===== src/rtl/zeta_addr_seq_if.sv =====
// Bundle between the NTT stage controllers and the zeta address sequencer.
// The sequencer takes the slave modport; the stage controllers take the master modport.
interface zeta_addr_seq_if #(
  parameter int NTT_STAGE_CNT = 8,
  parameter int ADDR_W        = NTT_STAGE_CNT - 1
);
  logic [NTT_STAGE_CNT-1:0]                   start;
  logic                                       inv;
  logic [NTT_STAGE_CNT-1:0]                   beat_en;
  logic [1:0][NTT_STAGE_CNT-1:0][ADDR_W-1:0]  rom_addr;
  logic [NTT_STAGE_CNT-1:0]                   addr_valid;
  logic [NTT_STAGE_CNT-1:0]                   zeta_valid;
  logic [NTT_STAGE_CNT-1:0]                   frame_done;
  logic [NTT_STAGE_CNT-1:0]                   busy;
  logic [NTT_STAGE_CNT-1:0]                   err;

  modport master (
    output start, inv, beat_en,
    input  rom_addr, addr_valid, zeta_valid, frame_done, busy, err
  );

  modport slave (
    input  start, inv, beat_en,
    output rom_addr, addr_valid, zeta_valid, frame_done, busy, err
  );
endinterface


===== src/rtl/zeta_addr_seq.sv =====
// Per-stage twiddle ROM address sequencer for a streaming radix-2 NTT pipeline;
// issues two lane addresses per accepted beat and tracks the 1-cycle ROM read.
module zeta_addr_seq #(
  parameter int NTT_STAGE_CNT = 8,
  parameter int ADDR_W        = NTT_STAGE_CNT - 1
) (
  input  logic             clk,
  input  logic             rst_n,
  zeta_addr_seq_if.slave   bus
);
  localparam int S      = NTT_STAGE_CNT;
  localparam int BEAT_W = S - 2;
  localparam int K_W    = S - 1;

  localparam logic [BEAT_W-1:0] LAST_BEAT = '1;
  localparam logic [0:0]        ST_IDLE   = 1'b0;
  localparam logic [0:0]        ST_RUN    = 1'b1;

  // Twiddle index of butterfly k = 2b+lane for a stage: top 'stage' bits of k,
  // mirrored within the stage's range for the inverse transform.
  function automatic logic [ADDR_W-1:0] zeta_idx(
    input logic [BEAT_W-1:0] b,
    input logic              lane,
    input int                stage,
    input logic              inv_sel
  );
    logic [K_W-1:0] k;
    logic [K_W-1:0] mask;
    logic [K_W-1:0] idx;
    k    = {b, lane};
    mask = ~({K_W{1'b1}} << stage);
    idx  = (k >> (K_W - stage)) & mask;
    if (inv_sel)
      idx = ~idx & mask;
    return ADDR_W'(idx);
  endfunction

  logic [0:0]        state_q [S];
  logic [BEAT_W-1:0] beat_q  [S];
  logic [S-1:0]      inv_q;
  logic [S-1:0]      err_q;

  logic [S-1:0]      accept_p0;
  logic [S-1:0]      last_p0;
  logic [BEAT_W-1:0] cur_b_p0   [S];
  logic [S-1:0]      cur_inv_p0;
  logic [ADDR_W-1:0] addr0_p0   [S];
  logic [ADDR_W-1:0] addr1_p0   [S];
  logic [S-1:0]      busy_w;

  logic [1:0][S-1:0][ADDR_W-1:0] rom_addr_p1;
  logic [S-1:0]                  vld_p1;
  logic [S-1:0]                  done_p1;
  logic [S-1:0]                  vld_p2;

  // p0: beat acceptance and address math; an IDLE stage taking start+beat uses beat 0 and the live inv
  always_comb begin
    accept_p0  = '0;
    last_p0    = '0;
    cur_inv_p0 = '0;
    busy_w     = '0;
    for (int i = 0; i < S; i++) begin
      cur_b_p0[i]   = (state_q[i] == ST_IDLE) ? '0 : beat_q[i];
      cur_inv_p0[i] = (state_q[i] == ST_IDLE) ? bus.inv : inv_q[i];
      accept_p0[i]  = bus.beat_en[i] & ((state_q[i] == ST_RUN) | bus.start[i]);
      last_p0[i]    = accept_p0[i] & (cur_b_p0[i] == LAST_BEAT);
      addr0_p0[i]   = zeta_idx(cur_b_p0[i], 1'b0, i, cur_inv_p0[i]);
      addr1_p0[i]   = zeta_idx(cur_b_p0[i], 1'b1, i, cur_inv_p0[i]);
      busy_w[i]     = (state_q[i] == ST_RUN);
    end
  end

  // p1: registered request; p2: ROM data valid
  always_ff @(posedge clk) begin
    if (!rst_n) begin
      for (int i = 0; i < S; i++) begin
        state_q[i] <= ST_IDLE;
        beat_q[i]  <= '0;
      end
      inv_q       <= '0;
      err_q       <= '0;
      rom_addr_p1 <= '0;
      vld_p1      <= '0;
      done_p1     <= '0;
      vld_p2      <= '0;
    end else begin
      vld_p1  <= accept_p0;
      done_p1 <= last_p0;
      vld_p2  <= vld_p1;
      for (int i = 0; i < S; i++) begin
        if (accept_p0[i]) begin
          rom_addr_p1[0][i] <= addr0_p0[i];
          rom_addr_p1[1][i] <= addr1_p0[i];
        end
        case (state_q[i])
          ST_IDLE: begin
            if (bus.start[i]) begin
              state_q[i] <= ST_RUN;
              inv_q[i]   <= bus.inv;
              beat_q[i]  <= accept_p0[i] ? BEAT_W'(1) : '0;
            end else if (bus.beat_en[i]) begin
              err_q[i] <= 1'b1;
            end
          end
          ST_RUN: begin
            if (bus.beat_en[i]) begin
              if (last_p0[i]) begin
                beat_q[i] <= '0;
                if (bus.start[i])
                  inv_q[i] <= bus.inv;
                else
                  state_q[i] <= ST_IDLE;
              end else begin
                beat_q[i] <= beat_q[i] + BEAT_W'(1);
              end
            end
            if (bus.start[i] && !last_p0[i])
              err_q[i] <= 1'b1;
          end
          default: state_q[i] <= ST_IDLE;
        endcase
      end
    end
  end

  assign bus.rom_addr   = rom_addr_p1;
  assign bus.addr_valid = vld_p1;
  assign bus.zeta_valid = vld_p2;
  assign bus.frame_done = done_p1;
  assign bus.busy       = busy_w;
  assign bus.err        = err_q;
endmodule


===== src/flat_wrapper.sv =====
// flat-port wrapper written by rule: the top's interface ports become plain ports
module zeta_addr_seq_flat 
#(
  parameter int NTT_STAGE_CNT = 8,
  parameter int ADDR_W        = NTT_STAGE_CNT - 1
)
  (clk, rst_n, bus_start, bus_inv, bus_beat_en, bus_rom_addr, bus_addr_valid, bus_zeta_valid, bus_frame_done, bus_busy, bus_err);
  zeta_addr_seq_if #(.NTT_STAGE_CNT(NTT_STAGE_CNT), .ADDR_W(ADDR_W)) bus_i ();
  input  logic clk;
  input  logic rst_n;
  input wire logic [$bits(bus_i.start)-1:0] bus_start;
  input wire logic [$bits(bus_i.inv)-1:0] bus_inv;
  input wire logic [$bits(bus_i.beat_en)-1:0] bus_beat_en;
  output wire logic [$bits(bus_i.rom_addr)-1:0] bus_rom_addr;
  output wire logic [$bits(bus_i.addr_valid)-1:0] bus_addr_valid;
  output wire logic [$bits(bus_i.zeta_valid)-1:0] bus_zeta_valid;
  output wire logic [$bits(bus_i.frame_done)-1:0] bus_frame_done;
  output wire logic [$bits(bus_i.busy)-1:0] bus_busy;
  output wire logic [$bits(bus_i.err)-1:0] bus_err;
  assign bus_i.start = bus_start;
  assign bus_i.inv = bus_inv;
  assign bus_i.beat_en = bus_beat_en;
  assign bus_rom_addr = bus_i.rom_addr;
  assign bus_addr_valid = bus_i.addr_valid;
  assign bus_zeta_valid = bus_i.zeta_valid;
  assign bus_frame_done = bus_i.frame_done;
  assign bus_busy = bus_i.busy;
  assign bus_err = bus_i.err;
  zeta_addr_seq #(.NTT_STAGE_CNT(NTT_STAGE_CNT), .ADDR_W(ADDR_W)) u_core (.clk(clk), .rst_n(rst_n), .bus(bus_i));
endmodule

===== config.mk =====
export PLATFORM = asap7
export DESIGN_NAME = zeta_addr_seq_flat
export DESIGN_NICKNAME = d
export VERILOG_FILES = /design/src/rtl/zeta_addr_seq_if.sv /design/src/rtl/zeta_addr_seq.sv /design/src/flat_wrapper.sv
export SDC_FILE = /design/constraint.sdc
export NUM_CORES = 1
export LEC_CHECK = 0
export BUFFER_PORTS_ARGS = -buffer_cell BUFx2_ASAP7_75t_R
export CAP_MARGIN = 20
export CORE_ASPECT_RATIO = 1.2
export CORE_MARGIN = 2
export CORE_UTILIZATION = 54
export CORNER = BC
export CTS_BUF_LIST = BUFx4_ASAP7_75t_R BUFx8_ASAP7_75t_R BUFx16f_ASAP7_75t_R
export DETAILED_ROUTE_END_ITERATION = 8
export GPL_ROUTABILITY_DRIVEN = 1
export HOLD_SLACK_MARGIN = 12.0
export MAX_ROUTING_LAYER = M5
export PLACE_DENSITY = 0.9
export SLEW_MARGIN = 30
export SYNTH_ARGS = -nofsm -noshare
export SYNTH_HDL_FRONTEND = slang
export SYNTH_SLANG_ARGS = --single-unit
export TNS_END_PERCENT = 100

===== constraint.sdc =====
# times in ps, capacitances in fF
create_clock -name clk -period 260 [get_ports clk]
set_clock_uncertainty 10 [all_clocks]
set_input_delay 26 -clock clk [delete_from_list [all_inputs] [get_ports clk]]
set_output_delay 26 -clock clk [all_outputs]
set_load 1 [all_outputs]

## Yosys cells after proc, flatten, opt, wreduce, memory -nomap -nowiden

Memories as Yosys holds them, arrays and structs flattened.
Cells that the tools add are included.

| cells by class | value |
|---|---|
| add/subtract/negate cells | 8 |
| $mul | 0 |
| div/mod/pow operators | 0 |
| $lt $le $gt $ge | 0 |
| equality and inequality tests | 46 |
| shift-type cells | 0 |
| multiplexer cells | 292 |
| bitwise operators | 80 |
| reduce and logical (&&, ||, !) cells | 31 |

Operators with widths:

| cell | number |
|---|---|
| $mux 1 | 238 |
| $mux 6 | 33 |
| $add 6x1->6 const B | 8 |
| $eq 6x6->1 const B | 8 |
| $or 1x1->1 | 48 |
| $ne 2x2->1 const B | 23 |
| $ne 2x1->1 const B | 15 |
| $pmux 1 s2 | 15 |
| $reduce_and 3->1 | 8 |
| $and 1x1->1 | 16 |
| $mux 7 | 2 |
| $not 7->7 | 2 |
| $reduce_and 2->1 | 7 |
| $not 1->1 | 9 |
| $logic_and 1x1->1 | 8 |
| $logic_not 1->1 | 8 |
| $not 6->6 | 1 |
| $mux 5 | 1 |
| $not 5->5 | 1 |
| $mux 4 | 1 |
| $not 4->4 | 1 |
| $mux 3 | 1 |
| $not 3->3 | 1 |
| $mux 2 | 1 |
| $not 2->2 | 1 |

| word-level totals | value |
|---|---|
| bits in registers | 95 |
| latch bits | 0 |
| memory bits (writable) | 56 |
| ROM bits | 0 |
| input port bits | 19 |
| output and inout port bits | 152 |
| logic and storage cells | 485 |
| memories | 2 |

Memories:

| name | words | bits a word | rd ports | clocked after Yosys merged registers in | write ports | RTL line | RTL |
|---|---|---|---|---|---|---|---|
| u_core.beat_q | 8 | 6 | 8 | 0 | 8 | zeta_addr_seq.sv:39 | `logic [BEAT_W-1:0] beat_q [S];` |
| u_core.state_q | 8 | 1 | 8 | 0 | 8 | zeta_addr_seq.sv:38 | `logic [0:0] state_q [S];` |

## Depth between registers and ports, before layout

An unclocked memory read counts as a cell.

| logic depth | value |
|---|---|
| depth after elaboration | 11 |
| gate-level depth with buffers | 6 |
| depth with buffers taken out | 4 |

## Least setup slack after synthesis

No wires, ideal clock.

| path | value |
|---|---|
| kind | reg2reg |
| from | mem u_core.beat_q[4][0] (netlist name) |
| to | mem u_core.beat_q[4][1] (netlist name) |
| setup time | 10.1 ps |
| arrival time | 172.1 ps |
| required time | 239.9 ps |
| setup slack | 67.8 ps |
| cell stages (with the launch flop) | 5 |
| buffers on the path | 0 |
| period minus slack after synthesis | 192.2 ps |
| cells stage by stage | DFFHQNx1 OR5x2 OR4x1 AND2x4 OA211x2 |

RTL lines:

| item | RTL line |
|---|---|
| start: declaration | zeta_addr_seq.sv:39 |

==> key figures <==
Synth
  • Syn Area/Cell: 0.1214 µm²
  • Yosys reg bits: ~120
  • Share of synthesized registers carrying an async set or reset: 0%
  • Netlist cell types: 34
  • Syn Std Cell Area: 94.11 µm²
  • Post-Syn Instances: approximately 780
  • Seq/Total Area, Yosys: slightly below 40%
  • Yosys warning count: 1
  • Dominant synthesized flop cell: DFFHQNx1

Worst setup path
  • CP arrival: 204 ps
  • Critical path peak fanout: 12
  • Crit path required time: 224 ps
  • Critical path class: flip-flop to output pin
  • Worst setup EP type: output pin
  • CP Launch Type: flip-flop

Clock network
  • H-Tree Depth: 4
  • Clock Path Buffers: 2
  • Clk sinks: 124
  • Clk Latency, worst-skew pair: ~78 ps
  • PostCTS Resize Cnt: 0
  • TritonCTS clock tree: built
  • Post-CTS Setup Inserts: 0
  • Worst-path clk slew: between 10 and 15 ps
  • Number of CTS-inserted buffers: 17
  • Root Buffer: BUFx4
  • Hold-fix buffers at CTS: ~110

STA
  • Fmax: 4159 MHz
  • Fin crit share: between 90 and 100%
  • Relative slew slack: roughly 75%
  • Hold Fails Final Rpt: 0
  • Unrepaired setup endpoints after global routing: no
  • Worst-margin pin slew: just over 80 ps
  • Fin. max-slew vios: 0
  • Post-layout min period: 240.4 ps
  • Setup Viol. Count Final: 0
  • Total negative setup slack: 0 ps

Floorplan
  • Core Region: between 150 and 200 µm²
  • Die area: ~300 µm²
  • Initial Utilization: between 50 and 60%
  • # IOs: about 170
  • Die Y: 18.46 µm
  • Die width: between 15 and 20 µm
  • Num rows: 52

Power
  • Sequential power share: 37.4%
  • Internal Dissipation: roughly 0.0017 W
  • Switch Pwr: about 0.00053 W
  • Clk pwr share: between 40 and 50%
  • Net Sw Frac: 23.66%
  • Combinational power share: between 10% and 20%
  • Worst vdd ir: between 6 and 7 mV
  • PwrDens: between 15000 and 20000 nW/µm²
  • P_leak: approximately 70 nW

Final layout
  • Nets@finish: ~1000
  • Post-Layout Cell Count: 1071
  • Final Instance Area: between 100 and 150 µm²
  • Fin util: 67.88%
  • Fraction of layout cells with a size suffix above 1: 42.71%
  • # diodes: 0
  • P&R area growth vs syn: 21.39%

Placement
  • Hpwl dp: approximately 1400 µm
  • Dpl cell area: 99.77 µm²
  • RD Place Congestion: 0.5781
  • Port bufs: about 110
  • Dpl cells: 936

Global route
  • Grt total ovfl: 0
  • Number of global-route vias before repair: approximately 6700
  • Gr usage total: 10.52%
  • Largest net degree at the start of global routing: 36
  • First-pass GRT wire length: around 3200 µm

Drt
  • Final ANT Viol Nets: 0
  • Drt first pass iters: 4
  • Via density: around 6.5
  • Final WL: 1996 µm
  • DRC Markers: 0
  • Initial DRC Count: 200
  • Via Count: between 6000 and 7000
  • Wirelength per Cell: around 1.9 µm

Run
  • Maxcap violations: 0

Run status
  • Outcome: completed

Hold path
  • Worst min-delay path class: input pin to flip-flop
flip-flops by register name, summed over array words and instances, names as in the netlist:
name / flops
u_core.bus.rom_addr: 29
u_core.bus.err: 8
u_core.bus.addr_valid: 8
u_core.inv_q: 7
u_core.state_q: 8
u_core.beat_q: 48
u_core.bus.frame_done: 8
u_core.bus.zeta_valid: 8
power by group through the flow:
stage	logic [W]	registers, W	clock network (W)
6_report	0.000350	0.000829	0.00104
3_3_place_gp	0.000306	0.000847	0
2_1_floorplan	0.000285	0.000831	0
4_1_cts	0.000348	0.000829	0.00105
3_5_place_dp	0.000309	0.000847	0
5_1_grt	0.000368	0.000832	0.00108
Yosys cell counts (all sizes together), types with 18 or more instances:
| cell type | number | share of area (%) |
|---|---|---|
| AND2 | 23 | 2.2 |
| AND3 | 34 | 3.2 |
| AO21 | 54 | 5.0 |
| BUF | 116 | 9.1 |
| DFFHQN | 124 | 38 |
| INV | 117 | 5.5 |
| NAND2 | 45 | 4.2 |
| OA21 | 36 | 3.9 |
| OA211 | 49 | 6.1 |
| OAI21 | 30 | 3.7 |
| OR3 | 24 | 2.2 |
| XNOR2 | 18 | 3.1 |
critical path, cell delays in order, from the launching register on:
cell and delay, ps:
DFFHQNx1 53, INVx1 48, BUFx2 25
cell usage in the layout, fill, tap and decap left out, types with 3 or more instances in the layout:
master / synthesis / routed
XNOR2x2: 18 / 18
OR5x1: 10 / 10
TIELOx1: 1 / 56
OA211x2: 49 / 49
BUFx16f: 0 / 16
INVx2: 2 / 4
AND3x1: 34 / 34
AO32x1: 4 / 4
BUFx4: 0 / 3
OR3x1: 24 / 24
AOI211x1: 3 / 3
AO21x1: 54 / 54
XOR2x2: 9 / 9
INVx1: 115 / 115
NOR2x1: 16 / 16
AND4x1: 12 / 12
OA21x2: 36 / 36
BUFx8: 0 / 6
NAND2x1: 45 / 45
AOI21x1: 7 / 7
OAI21x1: 30 / 30
AND2x2: 22 / 22
OA31x2: 7 / 7
OR4x1: 13 / 13
DFFHQNx1: 124 / 124
BUFx2: 111 / 222
OR2x2: 13 / 13
path summary, 6_finish.rpt:
kind,from,end,slack (ps),depth (start not counted)
max,u_core.state_q[0][6],bus_busy[6],20,2
min,bus_beat_en[1],u_core.bus.frame_done[1],15,7
max reg2reg,u_core.state_q[0][7],u_core.bus.err[7],46,6
min reg2reg,u_core.beat_q[1][4],u_core.beat_q[1][4],26,1
cell type report:
| class | count | area, µm² |
|---|---|---|
| clock buffer | 25 | 6.488 |
| tap | 104 | 3.033 |
| multi-input combinational | 417 | 44.21 |
| fill | 766 | 54.06 |
| clock inverter | 2 | 0.1166 |
| tie | 56 | 2.449 |
| inverter | 117 | 5.147 |
| timing repair buffer | 226 | 16.65 |
| sequential | 124 | 36.16 |
routing by layer:
metal	wire length, µm	GRT usage (%)	vias to the layer above
M1	-	-	2827
M7	0	-	-
M6	0	-	0
M4	188	3.314	116
M2	699	15.79	3613
M3	990	16.70	416
M5	117	3.544	0
per-stage QoR:
step                      total power (W)  setup WS, ps  hold WS, ps
after floorplan                  0.001116         67.83        16.69
after global placement           0.001152         56.16        25.72
after detailed placement         0.001156         53.76        25.97
after CTS                        0.002226         19.34        12.62
after global routing             0.002275         12.62        13.99
final                            0.002220         19.58        14.95
logic make-up (layout without fill, tap and decap cells):
| group | count (synthesis) | in the layout | share of synthesized area [%] |
|---|---|---|---|
| flops | 124 | 124 | 38.42 |
| buf+inv | 233 | 370 | 14.56 |
| compound gates | 195 | 195 | 23.22 |
| xor+xnor | 27 | 27 | 4.601 |
| simple gates | 195 | 195 | 19.15 |
| other cells | 1 | 56 | 0.04648 |
No activity file was read; power rests on OpenSTA's default activity.
